--- src/rtl/fetch_unit.sv ---
// fetch_unit: instruction-fetch initiator for a synchronous ROM with a
// 1-cycle read latency. Holds the PC, tracks the single request in flight
// and hands tagged instructions to decode. Supports a decode-side stall and
// an execute-side redirect.
// Optional feature: define FETCH_JUMP_EN to predecode opcode 4'b0110 as a
// PC-relative jump and redirect locally.
module fetch_unit #(
    parameter int                ADDR_W   = 16,
    parameter logic [ADDR_W-1:0] RESET_PC = '0,
    parameter int                PC_STEP  = 2
) (
    input  logic              clk,
    input  logic              rst,
    output logic [ADDR_W-1:0] imem_addr,
    input  logic [15:0]       imem_rdata,
    input  logic              stall,
    input  logic              redirect_valid,
    input  logic [ADDR_W-1:0] redirect_pc,
    output logic              instr_valid,
    output logic [15:0]       instr,
    output logic [ADDR_W-1:0] instr_pc
);

    typedef enum logic [1:0] {BOOT, RUN, HOLD} state_t;

    localparam logic [ADDR_W-1:0] STEP = ADDR_W'(PC_STEP);

    state_t            state;
    logic [ADDR_W-1:0] pc_q;
    logic [ADDR_W-1:0] req_pc_q;
    logic              req_valid_q;

    logic [ADDR_W-1:0] redirect_target;
    logic [ADDR_W-1:0] target;
    logic              take_redirect;
    logic              squash;
    logic              jump_fire;
    logic              jump_q;

    // Instructions live at even addresses, so the redirect target drops bit 0
    assign redirect_target = redirect_pc & ~ADDR_W'(1);

`ifdef FETCH_JUMP_EN
    logic [12:0]       jump_off13;
    logic [ADDR_W-1:0] jump_target;

    assign jump_off13  = {instr[11:0], 1'b0};
    assign jump_target = instr_pc + STEP + {{(ADDR_W-13){jump_off13[12]}}, jump_off13};
    assign jump_fire   = instr_valid & ~stall & (instr[15:12] == 4'b0110) & ~redirect_valid;

    // Remember a taken local jump so the word after it is dropped and re-read
    always_ff @(posedge clk or posedge rst) begin
        if (rst)                 jump_q <= 1'b0;
        else if (redirect_valid) jump_q <= 1'b0;
        else if (stall)          jump_q <= jump_q;
        else                     jump_q <= jump_fire;
    end

    assign target = redirect_valid ? redirect_target : jump_target;
`else
    assign jump_fire = 1'b0;
    assign jump_q    = 1'b0;
    assign target    = redirect_target;
`endif

    assign take_redirect = redirect_valid | jump_fire;
    assign squash        = redirect_valid | jump_q;

    assign instr_valid = req_valid_q & ~squash;
    assign instr_pc    = req_pc_q;
    assign instr       = imem_rdata;

    // Address selection: redirect target, re-read of the held word, or next PC
    always_comb begin
        imem_addr = pc_q;
        if (take_redirect)
            imem_addr = target;
        else if ((stall || jump_q) && state != BOOT)
            imem_addr = req_pc_q;
    end

    // PC, in-flight request tracking and BOOT/RUN/HOLD sequencing
    always_ff @(posedge clk or posedge rst) begin
        if (rst) begin
            pc_q        <= RESET_PC;
            req_pc_q    <= '0;
            req_valid_q <= 1'b0;
            state       <= BOOT;
        end else if (take_redirect) begin
            req_pc_q    <= target;
            req_valid_q <= 1'b1;
            pc_q        <= target + STEP;
            state       <= RUN;
        end else if (stall) begin
            state       <= (state == BOOT) ? BOOT : HOLD;
        end else if (jump_q) begin
            state       <= RUN;
        end else begin
            req_pc_q    <= pc_q;
            req_valid_q <= 1'b1;
            pc_q        <= pc_q + STEP;
            state       <= RUN;
        end
    end

endmodule
--- config.mk ---
export PLATFORM = asap7
export DESIGN_NAME = fetch_unit
export DESIGN_NICKNAME = d
export VERILOG_FILES = /design/src/rtl/fetch_unit.sv
export SDC_FILE = /design/constraint.sdc
export NUM_CORES = 1
export LEC_CHECK = 0
export ABC_AREA = 1
export BUFFER_PORTS_ARGS = -buffer_cell BUFx2_ASAP7_75t_R
export CORE_ASPECT_RATIO = 2
export CORE_MARGIN = 1
export CORE_UTILIZATION = 40
export CORNER = TC
export DETAILED_ROUTE_END_ITERATION = 16
export PLACE_DENSITY_LB_ADDON = 0.2
export SLEW_MARGIN = 20
export SYNTH_ARGS = -nofsm -noshare
export SYNTH_HDL_FRONTEND = slang
export SYNTH_SLANG_ARGS = --single-unit
--- constraint.sdc ---
# times in ps, capacitances in fF
create_clock -name clk -period 250 [get_ports clk]
set_input_delay 0 -clock clk [delete_from_list [all_inputs] [get_ports clk]]
set_output_delay 0 -clock clk [all_outputs]
set_load 1 [all_outputs]
Word level (Yosys, flattened, before mapping)
Cells that the tools add are included.
{ "op_classes": {"addsub": 2, "eq_ne": 1, "n_mux": 11, "n_bitwise": 2, "reduce_logical": 3} }
{ "op_table": {"columns": ["op", "n"], "rows": [
  ["two-way mux 16 bit", 6],
  ["adder 16 x 2 -> 16 bit (second input constant)", 2],
  ["two-way mux 2 bit", 3],
  ["zero test 2 bit", 1],
  ["two-way mux 1 bit", 2],
  ["!= test 2 x 1 -> 1 bit (second input constant)", 1],
  ["nonzero test 2 bit", 1],
  ["AND 1 bit", 1],
  ["logical AND 1 bit", 1],
  ["inverter 1 bit", 1]
]} }
{ "totals": {"ff_bits": 35, "in_bits": 36, "output_inout_bits": 49, "elab_cells": 23} }

Depth between registers and ports, before layout
Gate-level depths: netlist (run 1).
{ "logic_depth": {"ltp_word": 4, "ltp_mapped": 10, "depth_no_buf": 9} }

Worst setup path before layout (run 1)
OpenSTA, ideal clock, no wires.
{ "synth_timing": {"path_type": "register -> register", "startpoint": "register pc_q[2]", "endpoint": "register pc_q[10]", "setup_time_ps": 21.4, "arrival_ps": 215.7, "required_ps": 228.6, "setup_slack_ps": 12.8, "stages_incl_launch_ff": 7, "n_path_buf": 0, "period_less_slack_ps": 237.2, "path_cell_list": "DFFASRHQNx1 > OAI21x1 > NAND2x2 > NOR2x2 > NAND3x1 > OR2x2 > NAND2x2"} }
{ "synth_via": {"elab_chain_len": 3} }
{ "synth_rtl": {"columns": ["item", "line_no", "text"], "rows": [
  ["start: declaration", "29", "logic [ADDR_W-1:0] pc_q;"],
  ["start signal: assignment", "92", "pc_q <= target + STEP;"],
  ["start signal: assignment", "101", "pc_q <= pc_q + STEP;"],
  ["adder 16 x 2 -> 16 bit", "101", null],
  ["two-way mux 16 bit", "94", "end else if (stall) begin"],
  ["two-way mux 16 bit", "89", "end else if (take_redirect) begin"]
]} }
No other way between the ends. The select of a mux whose other input is x is not followed.
A chain may end at the register's enable or synchronous reset.

Worst setup path after layout (run 1)
{ "layout_timing": {"startpoint": "register state[1]", "endpoint": "output port imem_addr[13]"} }
{ "layout_via": {"elab_chain_len": 4} }
{ "layout_rtl": {"columns": ["item", "line_no", "text"], "rows": [
  ["start: declaration", "28", "state_t state;"],
  ["start signal: assignment", "95", "state <= (state == BOOT) ? BOOT : HOLD;"],
  ["nonzero test 2 bit", "78", "else if ((stall || jump_q) && state != BOOT)"],
  ["logical AND 1 bit", "78", null],
  ["two-way mux 16 bit", "78", null],
  ["two-way mux 16 bit", "76", "if (take_redirect)"],
  ["end: declaration", "14", "output logic [ADDR_W-1:0] imem_addr,"]
]} }
No other way between the ends.

==> metrics, run 1 <==
Slew Viols, Final 0; number of global-route vias before repair around 3000; Worst Hold Class in -> out; most area-hungry cell type in the Yosys netlist DFFASRHQNx1; initial core utilization just over 40%; # IOs 85; final hold violations 0; largest net degree at the start of global routing 34; synthesized area between 30 and 40 um2; PortBufs between 40 and 50; Static Leakage 0.0333 uW; gpl congestion 0.516; CTS Buffer Depth 2; Die Area between 100 and 150 um2; Final Cycle Share between 90% and 100%; Residual DRC 0; H-tree depth 2; Flop pwr share roughly 33%; clk sink count 33; GRT Residual Overflow 0; DR iter-0 viols between 50 and 60; Rel. slew slack roughly 63%; CP Class reg -> out; wire per inst ~1.6 um; post-synthesis cell count 307; wire length on M4 between 40 and 50 um; post-route ant nets 0; clk slew on worst S/H paths between 15 and 20 ps; n_diodes 0; # rows 50; dpl hpwl 647 um; Yosys warning count 1; Area contributors post-synth DFFASRHQNx1 33%, NOR2x1 11%, NAND2x1 9.3%, OAI21x1 5.6%, AO21x1 5.1%; Finished Cell Area between 40 and 50 um2; area growth from synthesis to layout 28.7%; crit end category primary output; sequential share of the synthesized area between 30 and 40%; final core occ 52.5%; Die Span X 8.85 um; synthesized area per cell around 0.12 um2; r2r setup slk around 14 ps; Clk Latency, worst-skew pair about 57 ps; 1st-pass router iterations 3; switching power total approximately 170 uW; Synth top area share 33.4%; final setup fails 0; outcome completed; CTS tree done; clock share of power approximately 28%; clk_skew 3.77 ps; Setup crit start kind register; worst-case vdd ir drop approximately 3100 uV; detailed-route via count between 2000 and 3000; Die Y about 16 um; TNS Setup 0 ps; first-pass GRT wire length roughly 1400 um; CTS buffer count 5; M2 WL roughly 260 um; post-layout minimum cycle time 241 ps; Clock Tree Root BUFx4; DP Area around 47 um2; sw frac 34.7%; CP Data Arrival Time around 240 ps; Maximum Capacitance Violations 0; crit-path max FO 7; WL final between 800 and 900 um; worst path required time around 250 ps; Core ar. between 90 and 100 um2; P_int around 320 uW; pwr/cell area ~10000 nW/um2; slew at the pin with the worst max-slew slack 119 ps; vias per cell about 5.6; RSZ-0062 raised after global routing no; fmax 4.15 GHz; gr usage total 7.90%; FF+latch count, synth 33; count of different cell masters after synthesis 26; layout cell share with drive strength beyond 1 between 30% and 40%; nets ~450; M3 wire len between 400 and 500 um; total power between 400 and 500 uW; Gate power share between 30% and 40%
==> stage by stage <==
stage	hold WS [ps]	setup slack [ps]	std cells
after floorplan	12.4	12.8	340
after global placement	0.0207	5.35	501
after detailed placement	0.0207	5.44	501
after CTS	0.0207	4.41	512
after global routing	0.0240	0.168	512
final	0.0207	9.15	512
==> path summary, 6_finish.rpt <==
check | from | endpoint | cells after the start
max in group asynchronous | rst | instr_pc[15]$_DFFE_PP0P_ | 5
min | imem_rdata[7] | instr[7] | 0
max reg2reg | pc_q[10]$_DFFE_PP0P_ | pc_q[14]$_DFFE_PP0P_ | 8
min in group asynchronous | rst | instr_pc[1]$_DFFE_PP0P_ | 5
max | state[1]$_DFF_PP0_ | imem_addr[13] | 5
min reg2reg | instr_pc[1]$_DFFE_PP0P_ | instr_pc[1]$_DFFE_PP0P_ | 1
==> layout by cell type, fill, tap and decap left out, types with 2 or more instances in the layout <==
cell type	n
AND2x2	17
AND3x1	8
AO21x1	21
AOI21x1	7
BUFx2	51
BUFx3	37
BUFx4	5
BUFx6f	7
BUFx8	2
DFFASRHQNx1	33
INVx1	29
NAND2x1	40
NAND2x2	4
NAND3x1	8
NOR2x1	47
NOR2x2	3
OA21x2	13
OAI21x1	18
OAI22x1	3
OR2x2	2
OR3x1	14
TIEHIx1	33
TIELOx1	2
XOR2x2	2
==> state kept, by name, indices dropped and copies added (netlist names) <==
name,cells
instr_pc,15
pc_q,15
req_valid_q,1
state,2
==> power by group through the flow <==
| stage | clock network, uW | logic, uW | registers [uW] |
|---|---|---|---|
| after global placement | 0 | 188 | 162 |
| after global routing | 142 | 201 | 160 |
| final | 135 | 190 | 159 |
| after detailed placement | 0 | 189 | 163 |
| after CTS | 138 | 191 | 159 |
| after floorplan | 0 | 135 | 162 |
==> critical path: stages, from the launching register on <==
cell and delay (ps):
DFFASRHQNx1 56, AO21x2 37, BUFx6f 25, OR3x1 29, OA21x2 18, BUFx2 19
==> cell usage after synthesis <==
| cell | number |
|---|---|
| NAND3x1 | 8 |
| AND2x2 | 17 |
| AO32x1 | 1 |
| XOR2x2 | 2 |
| NAND2x2 | 4 |
| BUFx2 | 25 |
| TIEHIx1 | 1 |
| DFFASRHQNx1 | 33 |
| NOR3x1 | 1 |
| OAI22x1 | 3 |
| BUFx6f | 3 |
| NAND2x1 | 40 |
| OA21x2 | 13 |
| NOR2x1 | 47 |
| INVx1 | 29 |
| AOI22x1 | 1 |
| NOR2x2 | 3 |
| AO21x1 | 22 |
| BUFx3 | 3 |
| OR3x1 | 14 |
| AND3x1 | 8 |
| OR2x2 | 2 |
| AOI21x1 | 7 |
| TIELOx1 | 1 |
| OAI21x1 | 18 |
| BUFx12f | 1 |
==> kinds of logic after synthesis <==
logic type	after synthesis	synth area share, %
DFF	33	33.4
other	2	0.233
AOI/OAI and AO/OA	65	18.3
buffers and inverters	61	10.8
and+or+nand+nor	144	36.4
xor gates and xnor gates	2	0.855
==> cell type report <==
cell class	count	area [um2]
Inverter	29	1.27
Clock buffer	8	1.06
Sequential cell	33	12.5
Tie cell	35	1.53
Fill cell	571	43.6
Multi-Input combinational cell	211	20.9
Tap cell	100	2.92
Timing Repair Buffer	96	8.09
==> what timing repair did <==
| action | in CTS | in global routing |
|---|---|---|
| setup buffers | 1 | 0 |
| resized for setup | 1 | 5 |
| hold endpoints to repair | 33 | 0 |
| pin swaps | 1 | 1 |
| cloned | 0 | 0 |
| endpoints found under the setup margin | 13 | 8 |
| hold buffers | 2 | 0 |
==> layer usage <==
layer | track usage, % | part of all wire (%) | up-vias
M1 | - | - | 1132
M5 | 3.08 | 4.8 | 4
M4 | 1.77 | 5.7 | 45
M2 | 13.6 | 31 | 1546
M3 | 19.1 | 58 | 123
M7 | 0 | 0 | -
M6 | 0.0955 | 0 | 0
Note: power is estimated with default switching activity, not from simulation.
==> run 2, diff against run 1 <==
--- a/config.mk
+++ b/config.mk
@@ -5,7 +5,7 @@
 export SDC_FILE = /design/constraint.sdc
 export NUM_CORES = 1
 export LEC_CHECK = 0
-export ABC_AREA = 1
+export ABC_AREA = 0
 export BUFFER_PORTS_ARGS = -buffer_cell BUFx2_ASAP7_75t_R
 export CORE_ASPECT_RATIO = 2
 export CORE_MARGIN = 1
==> metrics, run 2 <==
outcome complete, but fails checks; failing checks setup timing; # IOs 85; Worst path slowest cell DFFASRHQNx1; crit-path max FO 6; layout cell share with drive strength beyond 1 between 40 and 50%; n_diodes 0; count leader, synth AO21x1; register area between 10 and 15 um2; clk_skew between 3 and 4 ps; fillcell total around 500; Static Leakage about 0.033 uW; post-route ant nets 0; first-pass GRT wire length about 1300 um; Slew Viols, Final 0; Worst Hold Class in -> out; Die Y 15.3 um; post-synthesis simple-gate area fraction 23.8%; commonest non-fill, non-tap cells in the layout 50 x BUFx2, 48 x BUFx3, 33 x AO21x1, 33 x DFFASRHQNx1, 33 x TIEHIx1; Residual DRC 0; Area contributors post-synth DFFASRHQNx1 35%, AO21x1 8.4%, OAI21x1 5.9%, BUFx2 5.5%, NAND2x1 5.4%; final setup fails 16; WL final a little over 800 um; PortBufs ~50; top_reg_cell synth DFFASRHQNx1; initial core utilization roughly two fifths; Largest stage delay, worst path ~68 ps; CP Data Arrival Time between 300 and 400 ps; compound-gate portion of the synthesized area about a quarter; number of global-route vias before repair 2737; RSZ-0062 raised after global routing yes; clk slew on worst S/H paths 23 ps; GRT Residual Overflow 0; CTS buffer count 5; detailed-route via count 2800; Synth top area share between 30% and 40%; post-layout minimum cycle time ~260 ps; dpl hpwl approximately 620 um; final hold violations 0; area of the multi-input gates between 15 and 20 um2; vias per cell about 5.8; Rel. slew slack just under 70%; slew at the pin with the worst max-slew slack about 100 ps; pwr/cell area just over 10000 nW/um2; final worst slack -5.98 ps; FF+latch count, synth 33; Cell Chain, Critical Path NOR3x1 -> OA222x2 -> BUFx6f -> AND3x1 -> XNOR2x2 -> AO21x1; # rows slightly below 50; Adder-Cell Fraction of Synth Area 0%; fmax between 3 and 4 GHz; 1st-pass router iterations 2; synthesized-area fraction occupied by xor and xnor cells ~4.5%; largest net degree at the start of global routing 34; sequential share of the synthesized area between 30% and 40%; DR iter-0 viols 28; crit end category register; area growth from synthesis to layout 32.7%; Final Cycle Share 102%; CTS tree done; synthesized area between 30 and 40 um2; main combinational cell family by area after synthesis compound AO/OA/AOI/OAI gates; clk sink count 33; Clock Tree Root BUFx4; Yosys warning count 1; synthesized area per cell roughly 0.13 um2; wire per inst between 1.5 and 2 um; Setup crit start kind register; Maximum Capacitance Violations 0; Clk Latency, worst-skew pair ~56 ps; Async SR Flop Fraction between 90% and 100%; Finished Layout Cells 484; family with the most delay on the worst path compound AO/OA/AOI/OAI gates; CTS Buffer Depth 2; commonest non-fill, non-tap cell in the layout BUFx2; worst-case vdd ir drop around 2900 uV; post-synthesis cell count 274; Die Span X 8.67 um; count of different cell masters after synthesis 34; Post-synth top cells 34 x AO21x1, 33 x DFFASRHQNx1, 27 x BUFx2, 22 x NAND2x1, 20 x INVx1; CP Class reg -> reg; most area-hungry cell type in the Yosys netlist DFFASRHQNx1; Die Area roughly 130 um2; H-tree depth 2; gr usage total under 10%; Placed Cells about 450; Crit path buffers/inverters 1; worst path required time between 300 and 400 ps; nets approximately 420; Core ar. 87.9 um2; gpl congestion roughly 0.52; worst slack, placed -1.97 ps
run 2: where the power goes:
part           total (uW)  internal, uW  switching (uW)
Clock                 113          56.0            56.9
Sequential            168           153            14.5
Combinational         196           104            92.2
Total                 477           313             164
run 2: area by class of cell:
type | instances | area share, %
clock buffer | 6 | 1.51
clock inverter | 2 | 0.309
inverter | 21 | 1.97
multi-input combinational | 185 | 42.0
sequential | 33 | 26.5
tap | 98 | 6.05
tie | 35 | 3.24
timing repair buffer | 104 | 18.5
run 2: kinds of logic after synthesis:
group,count (synthesis)
AO/OA/AOI/OAI,86
AND/OR/NAND/NOR,89
other,2
flip-flops,33
XOR/XNOR,10
buffers and inverters,54
run 2: metal layers:
layer / GRT usage [%] / routed length [um]
M4: 2.23 / 49
M7: 0 / 0
M2: 13.0 / 259
M6: 0 / 0
M5: 3.28 / 34
M3: 18.6 / 467
run 2: per-stage QoR:
stage | power, uW | hold slack, ps | area [um2] | TNS (ps) | utilization [%]
floorplan | 301 | 9.57 | 37.0 | -24.1 | -
global placement | 353 | 0.0207 | 43.8 | 0 | 49.8
detailed placement | 354 | 0.0207 | 43.8 | -5.03 | 49.8
CTS | 479 | 0.0207 | 46.9 | -57.7 | 53.4
global route | 496 | 0.0267 | 47.3 | -200 | 53.8
finish | 477 | 0.0207 | 47.3 | -50.5 | 53.8
run 2: what timing repair did:
action,4_1_cts,5_1_grt
endpoints found under the setup margin,17,20
cloned,1,0
setup buffers,7,1
endpoints found under the hold margin,46,0
gates resized for setup,18,5
pin swaps,5,11
hold buffers,15,0
run 2: worst paths after layout:
check	cells past startpoint	slack [ps]	start	to
worst max-delay path	6	-6	pc_q[1]$_DFFE_PP0P_	pc_q[6]$_DFFE_PP0P_
worst min-delay path	0	0.02	imem_rdata[14]	instr[14]
worst max register to register	6	-6	pc_q[1]$_DFFE_PP0P_	pc_q[6]$_DFFE_PP0P_
worst min register to register	1	59	req_valid_q$_DFFE_PP0P_	req_valid_q$_DFFE_PP0P_
max in group asynchronous	5	207	rst	instr_pc[7]$_DFFE_PP0P_
min in group asynchronous	5	11	rst	req_valid_q$_DFFE_PP0P_
==> run 3, diff against run 2 <==
--- a/config.mk
+++ b/config.mk
@@ -7,6 +7,8 @@
 export LEC_CHECK = 0
 export ABC_AREA = 0
 export BUFFER_PORTS_ARGS = -buffer_cell BUFx2_ASAP7_75t_R
+export CELL_PAD_IN_SITES_DETAIL_PLACEMENT = 1
+export CELL_PAD_IN_SITES_GLOBAL_PLACEMENT = 1
 export CORE_ASPECT_RATIO = 2
 export CORE_MARGIN = 1
 export CORE_UTILIZATION = 40
==> metrics, run 3 (same netlist as run 2, synthesis figures left out) <==
outcome complete, but fails checks; failing checks setup timing; WL final 937 um; post-layout minimum cycle time about 260 ps; Finished Cell Area roughly 47 um2; worst-case vdd ir drop approximately 3100 uV; Gate power share around two fifths; commonest non-fill, non-tap cells in the layout 50 x BUFx2, 47 x BUFx3, 34 x AO21x1; gr usage total 8.99%; worst slack, placed -3.43 ps; Die Y about 15 um; Die Area 133 um2; cells on worst reg2reg path 6; CP Class reg -> out; # IOs 85; worst hold endpoint instr[13]; largest net degree at the start of global routing 34; CTS Buffer Depth 2; Maximum Capacitance Violations 0; fmax around 3.8 GHz; wire per inst 1.94 um; 1st-pass router iterations 2; r2r setup slk -2 ps; CTS tree done; area growth from synthesis to layout 32.8%; RSZ-0062 raised after global routing yes; crit-path max FO 7; crit end category primary output; first-pass GRT wire length roughly 1500 um; FF-to-FF Start pc_q[2]$_DFFE_PP0P_; # rows 49; number of global-route vias before repair 2999; Final Cycle Share 105%; post-route ant nets 0; clock share of power between 20 and 25%; Worst path slowest cell DFFASRHQNx1; sw frac between 30% and 40%; P_int 311 uW; final hold violations 0; n_diodes 0; commonest non-fill, non-tap cell in the layout BUFx2; PortBufs 49; fillcell total 670; Largest stage delay, worst path about 70 ps; Core ar. 87.9 um2; slew at the pin with the worst max-slew slack 106 ps; Static Leakage around 0.033 uW; nets 421; detailed-route via count ~2900; worst hold path depth 0; DP Area 44.1 um2; dpl hpwl approximately 700 um; worst path required time approximately 250 ps; Setup crit start kind register; Placed Cells around 460; DR iter-0 viols 58; reg2reg end pc_q[7]$_DFFE_PP0P_; Die Span X 8.67 um; total power around 470 uW; Flop pwr share 35.7%; switching power total approximately 160 uW; GRT Residual Overflow 0; Finished Layout Cells approximately 480; worst hold slack between 0.02 and 0.025 ps; vias per cell ~6.0; layout cell share with drive strength beyond 1 between 40 and 50%; initial core utilization between 40% and 50%; gpl congestion 0.523; hold path start imem_rdata[13]; Cell Chain, Critical Path AOI21x1 -> BUFx6f -> AND2x4 -> OA21x2 -> AO21x1 -> BUFx3; Slew Viols, Final 0; Clock Tree Root BUFx4; clk_skew 3.46 ps; Rel. slew slack between 60% and 70%; pwr/cell area 10000 nW/um2; clk sink count 33; final setup fails 18; clk slew on worst S/H paths approximately 21 ps; Residual DRC 0; CP Data Arrival Time around 260 ps; final worst slack -11.4 ps; Worst Hold Class in -> out; Clk Latency, worst-skew pair around 56 ps; H-tree depth 2; CTS buffer count 5
==> run 3: cell types whose count changed in the layout (fill, tap and decap cells not counted), sizes merged <==
cell	delta
AO21	+1
INV	-2
==> run 3: layer usage <==
| metal | wire length, um | GRT usage [%] |
|---|---|---|
| M2 | 273 | 14.0 |
| M3 | 568 | 23.2 |
| M4 | 48 | 2.17 |
| M5 | 44 | 3.38 |
| M6 | 1 | 0.244 |
| M7 | 0 | 0 |
==> run 3: worst max-delay path by stage <==
| stage | start | endpoint | slack, ps | cells after the start |
|---|---|---|---|---|
| floorplan | pc_q[1]$_DFFE_PP0P_ | pc_q[12]$_DFFE_PP0P_ | -13 | 6 |
| global placement | pc_q[1]$_DFFE_PP0P_ | pc_q[6]$_DFFE_PP0P_ | 0.7 | 6 |
| detailed placement | redirect_valid | pc_q[10]$_DFFE_PP0P_ | -3 | 7 |
| CTS | state[0]$_DFF_PP0_ | imem_addr[5] | -11 | 6 |
| global route | state[0]$_DFF_PP0_ | imem_addr[5] | -22 | 6 |
| finish | state[0]$_DFF_PP0_ | imem_addr[5] | -11 | 6 |
==> run 3: critical path: cells and delay by family, from the launching register on <==
family                 cells  cell delay [ps]
AOI/OAI and AO/OA          3               69
and+or+nand+nor            1               21
DFF                        1               69
buffers and inverters      2               46
==> run 3: stage by stage <==
step	setup TNS (ps)	util, %
after floorplan	-24.1	-
after global placement	0	50.2
after detailed placement	-11.2	50.2
after CTS	-122	53.5
after global routing	-322	53.8
final	-124	53.8
==> run 3: layout make-up <==
| type | instances | area, um2 | area share (%) |
|---|---|---|---|
| timing repair buffer | 103 | 8.70 | 18.4 |
| sequential | 33 | 12.5 | 26.5 |
| tie | 35 | 1.53 | 3.24 |
| multi-input combinational | 186 | 20.0 | 42.3 |
| inverter | 21 | 0.933 | 1.97 |
| clock buffer | 7 | 0.758 | 1.60 |
| tap | 98 | 2.86 | 6.05 |
==> run 3: power by group through the flow <==
stage / Sequential [uW] / Clock, uW / Combinational, uW
after detailed placement: 172 / 0 / 186
final: 169 / 106 / 198
after floorplan: 174 / 0 / 127
after CTS: 169 / 107 / 198
after global placement: 171 / 0 / 184
after global routing: 170 / 112 / 208
==> run 3: what timing repair did <==
| item | 4_1_cts | 5_1_grt |
|---|---|---|
| setup endpoints to repair | 19 | 22 |
| gates resized for setup | 21 | 1 |
| pin swaps | 8 | 5 |
| endpoints found under the hold margin | 42 | 0 |
| hold buffers | 12 | 0 |
| cloned | 2 | 0 |
| setup buffers | 5 | 2 |
